--- src/rtl/instruction_line_fill.sv ---
// instruction_line_fill: gathers BEATS memory words into one cache line per instruction-cache miss
// Ports: CLK/RST (sync, active-high); ADDRESS_TO_L2_* miss request in; DATA_FROM_L2_* assembled line out;
//        MEM_REQ_* word-read requests out; MEM_RESP_* in-order response beats in (no backpressure).
module instruction_line_fill #(
    parameter int ADDRESS_WIDTH  = 32,
    parameter int L2_BUS_WIDTH   = 512,
    parameter int MEM_DATA_WIDTH = 32
) (
    input  logic                      CLK,
    input  logic                      RST,
    input  logic                      ADDRESS_TO_L2_VALID_INS,
    output logic                      ADDRESS_TO_L2_READY_INS,
    input  logic [ADDRESS_WIDTH-3:0]  ADDRESS_TO_L2_INS,
    output logic                      DATA_FROM_L2_VALID_INS,
    input  logic                      DATA_FROM_L2_READY_INS,
    output logic [L2_BUS_WIDTH-1:0]   DATA_FROM_L2_INS,
    output logic                      MEM_REQ_VALID,
    input  logic                      MEM_REQ_READY,
    output logic [ADDRESS_WIDTH-3:0]  MEM_REQ_ADDR,
    input  logic                      MEM_RESP_VALID,
    input  logic [MEM_DATA_WIDTH-1:0] MEM_RESP_DATA
);
    localparam int AW    = ADDRESS_WIDTH - 2;
    localparam int BEATS = L2_BUS_WIDTH / MEM_DATA_WIDTH;
    localparam int CW    = $clog2(BEATS) + 1;
    localparam logic [CW-1:0] BEATS_C = CW'(BEATS);
    localparam logic [CW-1:0] LAST_C  = CW'(BEATS - 1);
    typedef enum logic [1:0] {IDLE, FETCH, DELIVER} state_t;
    state_t state, state_n;
    logic [AW-1:0] base;
    logic [CW-1:0] issue_cnt, recv_cnt;
    logic [BEATS-1:0][MEM_DATA_WIDTH-1:0] line;
    logic addr_hs, resp_take;
    assign addr_hs   = state == IDLE && ADDRESS_TO_L2_VALID_INS;
    assign resp_take = state == FETCH && MEM_RESP_VALID && recv_cnt < BEATS_C;
    assign ADDRESS_TO_L2_READY_INS = state == IDLE;
    assign DATA_FROM_L2_VALID_INS  = state == DELIVER;
    assign DATA_FROM_L2_INS        = line;
    assign MEM_REQ_VALID           = state == FETCH && issue_cnt < BEATS_C;
    assign MEM_REQ_ADDR            = base + AW'(issue_cnt);
    always_comb begin
        state_n = addr_hs ? FETCH :
                  (resp_take && recv_cnt == LAST_C) ? DELIVER :
                  (state == DELIVER && DATA_FROM_L2_READY_INS) ? IDLE : state;
    end
    always_ff @(posedge CLK) begin
        if (RST) state <= IDLE;
        else     state <= state_n;
    end
    always_ff @(posedge CLK) begin
        if (RST) begin
            base      <= '0;
            issue_cnt <= '0;
            recv_cnt  <= '0;
            line      <= '0;
        end else begin
            if (addr_hs) begin
                base      <= ADDRESS_TO_L2_INS & ~AW'(BEATS - 1);
                issue_cnt <= '0;
                recv_cnt  <= '0;
            end
            if (MEM_REQ_VALID && MEM_REQ_READY) issue_cnt <= issue_cnt + CW'(1);
            if (resp_take) begin
                line[recv_cnt[CW-2:0]] <= MEM_RESP_DATA;
                recv_cnt               <= recv_cnt + CW'(1);
            end
        end
    end
endmodule

--- config.mk ---
export PLATFORM = asap7
export DESIGN_NAME = instruction_line_fill
export DESIGN_NICKNAME = d
export VERILOG_FILES = /design/src/rtl/instruction_line_fill.sv
export SDC_FILE = /design/constraint.sdc
export NUM_CORES = 1
export LEC_CHECK = 0
export BUFFER_PORTS_ARGS = -buffer_cell BUFx2_ASAP7_75t_R
export CAP_MARGIN = 20
export CORE_MARGIN = 2.5
export CORE_UTILIZATION = 40
export CORNER = WC
export DETAILED_ROUTE_END_ITERATION = 8
export PLACE_DENSITY = 0.71
export SLEW_MARGIN = 20
export SYNTH_ARGS = -nofsm -noshare
export SYNTH_HDL_FRONTEND = slang
export SYNTH_SLANG_ARGS = --single-unit
--- constraint.sdc ---
# times in ps, capacitances in fF
create_clock -name CLK -period 780 [get_ports CLK]
set_input_delay 78 -clock CLK [delete_from_list [all_inputs] [get_ports CLK]]
set_output_delay 78 -clock CLK [all_outputs]
set_load 1 [all_outputs]
-- Yosys cells after proc, flatten, opt, wreduce, memory -nomap -nowiden
Index checks and enable logic that the tools add are counted.
- add/sub/neg operators: 3
- $mul: 0
- div/mod/pow operators: 0
- magnitude comparators: 4
- eq/ne operators: 3
- shift-type cells: 0
- multiplexer cells: 9
- bitwise logic cells: 0
- reductions and logical operators: 14
- operator list (cell ; count):
    512-bit bitwise mux ; 1
    32-bit demux with 4-bit select ; 1
    32-bit two-way mux ; 1
    30-bit by 5-bit adder with 30-bit output ; 1
    5-bit two-way mux ; 3
    5-bit by 1-bit adder with 5-bit output, second input constant ; 2
    5-bit less-than comparator, second input constant ; 2
    1-bit logical AND ; 8
    2-bit nonzero test ; 3
    5-bit by 4-bit == test with 1-bit output, second input constant ; 1
    4-bit by 5-bit less-than comparator with 1-bit output, second input constant ; 1
    4-bit by 1-bit greater-or-equal comparator with 1-bit output, second input constant ; 1
    2-bit two-way mux ; 2
    3-bit nonzero test ; 1
    2-bit by 1-bit == test with 1-bit output, second input constant ; 1
    2-bit == test, second input constant ; 1
    2-bit zero test ; 1
    2-bit OR reduction ; 1
    1-bit two-way mux ; 1
- flip-flop bits (word level): 550
- bits in latches: 0
- RAM bits: 0
- bits in read-only memories: 0
- bits of input ports: 68
- output and inout port bits: 545
- memories kept: 0

-- Longest topological paths before layout
Gate-level depths: netlist of the first run.
- depth in word-level cells: 6
- gate-level depth with buffers: 9

-- Worst setup path before layout of the first run
No wires, ideal clock.
- kind: flip-flop to output port
- start point: register issue_cnt[4]
- end point: output port MEM_REQ_ADDR[16]
- arrival time: 422.9 ps
- data required time: 702.0 ps
- slack: 279.1 ps
- cell stages (with the launch flop): 7
- path through: DFFHQNx1 -> BUFx6f -> OR5x2 -> OR4x1 -> BUFx6f -> OR4x2 -> XOR2x2
- cells in the longest elaborated chain, start to end: 1
- RTL lines (what ; RTL line ; source):
    start: declaration ; 31 ; logic [CW-1:0] issue_cnt, recv_cnt;
    start signal: assignment ; 62 ; if (MEM_REQ_VALID && MEM_REQ_READY) issue_cnt <= issue_cnt + CW'(1);
    30-bit by 5-bit adder with 30-bit output ; 40 ; assign MEM_REQ_ADDR = base + AW'(issue_cnt);
    end: declaration ; 19 ; output logic [ADDRESS_WIDTH-3:0] MEM_REQ_ADDR,
Every way passes these cells.

-- Worst setup path after layout of the first run
- start point: register base[4]
- end point: output port MEM_REQ_ADDR[27]
- cells in the longest elaborated chain, start to end: 1
- RTL lines (what ; RTL line ; source):
    start: declaration ; 30 ; logic [AW-1:0] base;
    start signal: assignment ; 58 ; base <= ADDRESS_TO_L2_INS & ~AW'(BEATS - 1);
    30-bit by 5-bit adder with 30-bit output ; 40 ;
Every way passes these cells.

==> results of run 1 <==
-- cell usage after synthesis (all sizes together), types with 4 or more instances --
cell,number,share of area [%]
BUF,808,17
DFFHQN,550,43
OA211,540,17
INV,528,6.2
AO21,457,11
NAND2,107,2.6
AND2,15,0.37
OR3,14,0.33
OR4,14,0.40
XOR2,13,0.56
NOR2,9,0.21
OA21,6,0.17
OR2,6,0.14
AND3,5,0.12
AND5,5,0.25
OAI21,4,0.13
OR5,4,0.13
-- layer usage --
layer	track usage, %	vias up	wire length (um)
M6	0	0	12
M4	7.098	342	1947
M5	1.993	12	410
M7	0	-	0
M3	17.81	2238	4697
M2	23.15	14120	4230
M1	-	9523	-
-- logic make-up after synthesis --
family,after synthesis
simple gates,185
xor+xnor,15
buf+inv,1336
flops,550
compound gates,1017
-- final cells by class --
class,instances,area [um2],share of cell area [%]
Sequential cell,550,160.4,41.79
Inverter,528,23.15,6.033
Tap cell,278,8.106,2.112
Clock buffer,50,12.32,3.210
Multi-Input combinational cell,1217,125.5,32.72
Timing Repair Buffer,714,53.41,13.92
Clock inverter,7,0.8456,0.2204
-- power by group --
part	leakage, nW	internal [mW]	switching (mW)	total (mW)
sequential	1390	0.666	0.00535	0.673
combinational	4170	0.0278	0.0468	0.0788
clock	272	0.261	0.237	0.498
total	5830	0.955	0.289	1.25
-- repair_timing --
action	CTS	global route
endpoints found under the setup margin	0	2
hold endpoints to repair	31	0
gates resized for setup	0	1
hold buffers	57	0
-- state kept, by name, indices dropped and copies added (netlist names) --
register and count:
DATA_FROM_L2_INS 512, base 26, issue_cnt 5, recv_cnt 5, state 2
-- worst max path at each step --
stage / start / end / slack (ps)
after floorplan: issue_cnt[4]$_SDFFE_PP0P_ / MEM_REQ_ADDR[16] / 279
after global placement: state[0]$_SDFFE_PP0P_ / DATA_FROM_L2_INS[287]$_SDFFE_PP0P_ / 153
after detailed placement: state[0]$_SDFFE_PP0P_ / DATA_FROM_L2_INS[278]$_SDFFE_PP0P_ / 150
after CTS: base[4]$_SDFFE_PP0P_ / MEM_REQ_ADDR[27] / 8
after global routing: base[4]$_SDFFE_PP0P_ / MEM_REQ_ADDR[27] / 26
final: base[4]$_SDFFE_PP0P_ / MEM_REQ_ADDR[27] / 45
-- stage by stage --
stage                     std cells  hold slack [ps]  instance area [um2]  worst slack [ps]
after detailed placement       3226            108.8                365.7             150.4
after CTS                      3340            8.225                383.0             8.099
final                          3344            13.60                383.8             44.77
after floorplan                3103            72.86                370.3             279.1
after global placement         3226            110.2                365.7             152.9
after global routing           3344            5.458                383.8             26.41
-- tightest hold or removal path, cell delays in order --
cell	delay (ps)
BUFx2	21
BUFx2	36
BUFx2	33
NOR2x1	14
==> summary.txt, run 1 <==
Outcome
  • Status: finished, final reports clean

GRT
  • Vias in the first global route: 22400
  • Total gr overflow: 0
  • Largest net degree at the start of global routing: 122
  • All-Layer GR Usage: ~10%
  • First-pass GRT wire length: 15560 um

Die
  • I/O pins: slightly above 600
  • Rows: 111
  • Core footprint: 909.5 um2
  • Die height: 35.43 um
  • Starting density of the core: 40.71%
  • Die Width: 35.43 um
  • Die area: 0.001255 mm2

STA
  • Clock Skew: around 20 ps
  • RSZ-0062 raised after global routing: no
  • Worst-Margin Slew: approximately 260 ps
  • Minimum clock period: 735.2 ps
  • Fin crit share: 94.26%
  • Max Clk Rate: 1360 MHz
  • Setup TNS: 0 ps
  • Rel. slew slack: 18.15%
  • Hold Fails Final Rpt: 0
  • Slew Viols, Final: 0
  • Final number of setup-violating endpoints: 0

Yosys
  • Unique masters post-synth: 37
  • Main synth FF type: DFFHQNx1
  • Syn. warnings: 1
  • Mapped Nets: 3171
  • Adder-Cell Fraction of Synth Area: 0%
  • Main combinational cell family by area after synthesis: compound AO/OA/AOI/OAI gates
  • Simple-gate share of the synthesized area: 4.752%
  • Asr flop ratio synth: 0%
  • Synth Register Bits: 550
  • Compound-Gate Fraction of Synth Area: between 20% and 30%
  • Xor/xnor share of the synthesized area: less than 1%
  • Synth Area per Inst: ~0.12 um2
  • Mapped cell area: 370.3 um2
  • Post-synthesis sequential area ratio: 43.31%
  • Post-Syn Instances: 3103

Final layout
  • Fillcell total: ~4300
  • Commonest cells after routing, fill and taps aside: 694 x BUFx2, 550 x DFFHQNx1, 540 x OA211x2, 526 x INVx1, 457 x AO21x1
  • Layout Nets: slightly above 3000
  • Fin util: 42.19%
  • N_diodes: 0
  • Commonest non-fill, non-tap cell in the layout: BUFx2
  • Layout cell share with drive strength beyond 1: 44.68%
  • Synthesis-to-layout area growth: 3.634%

Detailed routing
  • First-iteration detailed-routing DRC count: 831
  • Vias per cell: just under 8
  • Final WL: 11300 um
  • Wire per inst: roughly 3.4 um
  • Post-route DRC: 0
  • Vias: 26240
  • Post-route ant nets: 0
  • 1st-pass router iterations: 6

Critical path
  • WP buf/inv: 1
  • Endpoint class of the critical path: primary output
  • Worst reg2reg path depth: 7
  • Reg-to-reg critical path startpoint: recv_cnt[1]$_SDFFE_PP0P_
  • Critical Path RT: ~700 ps
  • Crit-path cells: OR5x2 > OR4x2 > OR4x2 > XOR2x2 > BUFx2
  • Most used cell, CP: OR4x2
  • FF-to-FF End: DATA_FROM_L2_INS[479]$_SDFFE_PP0P_
  • CP max stage delay: roughly 120 ps
  • Slowest-stage cell, CP: OR4x2
  • CP top delay family: simple AND/OR/NAND/NOR gates
  • Startpoint types: flip-flop
  • Crit path depth: 5
  • Data arrival, critical path: between 600 and 700 ps
  • Crit path max fanout: 18
  • FF-to-FF setup slack: 133 ps
  • CP Class: flip-flop to primary output

Power and ir drop
  • Leakage Power: ~6000 nW
  • Power Dens Cells: 3256 mW/mm2
  • Worst VDD drop: ~1.7 mV
  • Power Total: 1.250 mW

Min path
  • Worst hold start: RST
  • Hold Path Depth: 4
  • WHS Endpoint: recv_cnt[4]$_SDFFE_PP0P_
  • Hold WC Path Type: primary input to flip-flop

Clocking
  • CTS Buf Count: 31
  • TritonCTS clock tree: done
  • Setup Fix Bufs, Post-CTS: 0
  • Reg clk slew, reported paths: 26 ps
  • CTS Sinks: 550
  • CTS Root Cell: BUFx8
  • Max H-tree Level: 1
  • Clock latency on the worst-skew pair: 153 ps
  • Max Buffers Root-to-Sink: 3

Flow run
  • Max-Cap Viols: 0

Place
  • Buffers on Ports: 608
  • DP HPWL: between 7000 and 8000 um
  • GPL Wtd Cong: 0.5703
(Power assumes the default switching activity.)
==> inputs of run 2 (changes only) <==
--- a/config.mk
+++ b/config.mk
@@ -11,7 +11,7 @@
 export CORE_UTILIZATION = 40
 export CORNER = WC
 export DETAILED_ROUTE_END_ITERATION = 8
-export PLACE_DENSITY = 0.71
+export PLACE_DENSITY = 0.73
 export SLEW_MARGIN = 20
 export SYNTH_ARGS = -nofsm -noshare
 export SYNTH_HDL_FRONTEND = slang
==> constraint.sdc (replaced) <==
# times in ps, capacitances in fF
create_clock -name CLK -period 660 [get_ports CLK]
set_input_delay 66 -clock CLK [delete_from_list [all_inputs] [get_ports CLK]]
set_output_delay 66 -clock CLK [all_outputs]
set_load 1 [all_outputs]
==> run 2 against run 1 <==
Net effect:
- wire length up 2.0%
- clock skew down 0.61 ps
- die area unchanged
- cell area up 1.2%
- final cell count up 1.3%
- largest power group unchanged
- first-iteration DRC count up 16%
- largest cell class unchanged
==> summary.txt, run 2 (synthesis gave the netlist of run 1 again) <==
STA
  • WHS: roughly 8.4 ps
  • Hold Fails Final Rpt: 0
  • Max Clk Rate: 1520 MHz
  • Slew Viols, Final: 0
  • Fin crit share: 99.66%
  • Minimum clock period: 657.8 ps
  • Clock Skew: ~19 ps
  • Setup TNS: 0 ps
  • RSZ-0062 raised after global routing: yes
  • Rel. slew slack: 21.23%
  • Worst-Margin Slew: 252.1 ps
  • Final number of setup-violating endpoints: 0
  • Final worst setup slack: 2.237 ps

Detailed routing
  • Wire per inst: 3.399 um
  • M4 wire len: 2019 um
  • Vias per cell: 7.829
  • Final WL: 11520 um
  • Post-route DRC: 0
  • WL M3: 4840 um
  • Vias: 26530
  • WL M2: 4301 um
  • First-iteration detailed-routing DRC count: 967
  • Highest metal used: M6
  • 1st-pass router iterations: 4
  • Post-route ant nets: 0

Critical path
  • Startpoint types: flip-flop
  • Crit path max fanout: 7
  • Endpoint class of the critical path: primary output
  • CP Class: flip-flop to primary output
  • Most used cell, CP: BUFx6f
  • Crit-path cells: OR5x2 > OR4x1 > BUFx6f > OR4x2 > XOR2x2 > BUFx6f
  • Slowest-stage cell, CP: OR5x2
  • Critical Path RT: ~590 ps
  • Data arrival, critical path: 592 ps
  • Worst reg2reg path depth: 5
  • CP max stage delay: 92 ps

Final layout
  • Max reg flops: 512
  • N_diodes: 0
  • Commonest non-fill, non-tap cell in the layout: BUFx2
  • Final Cell Area: 388.3 um2
  • Fillcell total: 4372
  • Commonest cells after routing, fill and taps aside: 717 x BUFx2, 550 x DFFHQNx1, 540 x OA211x2, 526 x INVx1, 457 x AO21x1
  • Synthesis-to-layout area growth: 4.863%
  • Layout cell share with drive strength beyond 1: 45.52%
  • Layout Nets: between 3000 and 4000

Place
  • Buffers on Ports: 608
  • Placed Area: 367.3 um2
  • DP HPWL: 8054 um
  • Dpl ws: 99.84 ps
  • GPL Wtd Cong: 0.5743

Clocking
  • CTS Root Cell: BUFx8
  • CTS Buf Count: 31
  • CTS Sinks: 550
  • TritonCTS clock tree: done
  • Reg clk slew, reported paths: between 20 and 30 ps
  • Clock latency on the worst-skew pair: 153 ps
  • Max Buffers Root-to-Sink: 3
  • Max H-tree Level: 1

Flow run
  • Max-Cap Viols: 0

Power and ir drop
  • Comb pwr share: 6.7%
  • Sw frac: 23.79%
  • Power share of the clock group: 39.8%
  • Psw: 0.3524 mW
  • Power Internal: ~1.1 mW
  • Power Dens Cells: 3815 mW/mm2
  • Leakage Power: 5935 nW
  • Seq pwr share: 53.5%
  • Worst VDD drop: 1.950 mV

GRT
  • All-Layer GR Usage: 10.38%
  • Total gr overflow: 0
  • First-pass GRT wire length: 15880 um
  • Largest net degree at the start of global routing: 128
  • Vias in the first global route: 22740

Die
  • I/O pins: 613
  • Core footprint: 909.5 um2
  • Starting density of the core: 40.71%
  • Die area: 0.001255 mm2
  • Die height: approximately 35 um
  • Rows: 111
  • Die Width: 35.43 um

Min path
  • Hold WC Path Type: primary input to flip-flop
  • Hold Path Depth: 2

Outcome
  • Status: finished, final reports clean
run 2: through the flow:
stage | util, % | std cells | total power [mW]
global route | 42.69 | 3389 | 1.509
CTS | 42.58 | 3382 | 1.483
detailed placement | 40.39 | 3243 | 0.9115
floorplan | - | 3103 | 0.8897
finish | 42.69 | 3389 | 1.481
global placement | 40.39 | 3243 | 0.9115
run 2: routing by layer:
metal / vias to the layer above / global-route usage (%)
M1: 9615 / -
M4: 297 / 7.167
M2: 14320 / 23.80
M7: - / 0
M5: 8 / 1.731
M3: 2287 / 18.42
M6: 0 / 0
run 2: final cells by class:
class	instances	area (um2)	share of cell area, %
timing repair buffer	761	57.56	14.82
multi-input combinational	1217	125.6	32.35
clock buffer	40	11.42	2.940
inverter	528	23.15	5.963
tap	278	8.106	2.088
sequential	550	160.4	41.30
clock inverter	15	2.085	0.5369
run 2: worst paths after layout:
check	start	slack, ps	end
max	base[6]$_SDFFE_PP0P_	2	MEM_REQ_ADDR[27]
min	MEM_RESP_DATA[24]	8	DATA_FROM_L2_INS[504]$_SDFFE_PP0P_
max reg2reg	recv_cnt[2]$_SDFFE_PP0P_	130	DATA_FROM_L2_INS[146]$_SDFFE_PP0P_
min reg2reg	issue_cnt[2]$_SDFFE_PP0P_	110	issue_cnt[2]$_SDFFE_PP0P_
run 2: timing repair:
| action | 4_1_cts | 5_1_grt |
|---|---|---|
| cloned | 1 | 0 |
| endpoints found under the hold margin | 64 | 0 |
| resized for setup | 10 | 8 |
| pin swaps | 13 | 4 |
| endpoints found under the setup margin | 17 | 13 |
| hold buffers | 69 | 0 |
| setup buffers | 14 | 5 |
run 2: critical path, delay by kind of cell (launching register included):
family                    cells  cell delay [ps]
DFF                           1               82
buffers and inverters         2               65
xor gates and xnor gates      1               54
and+or+nand+nor               3              234
run 2: power groups by stage:
| stage | Clock (mW) | Sequential [mW] | Combinational, mW |
|---|---|---|---|
| 2_1_floorplan | 0 | 0.820 | 0.0696 |
| 3_3_place_gp | 0 | 0.821 | 0.0901 |
| 3_5_place_dp | 0 | 0.822 | 0.0900 |
| 4_1_cts | 0.592 | 0.793 | 0.0978 |
| 5_1_grt | 0.613 | 0.793 | 0.104 |
| 6_report | 0.589 | 0.793 | 0.0989 |
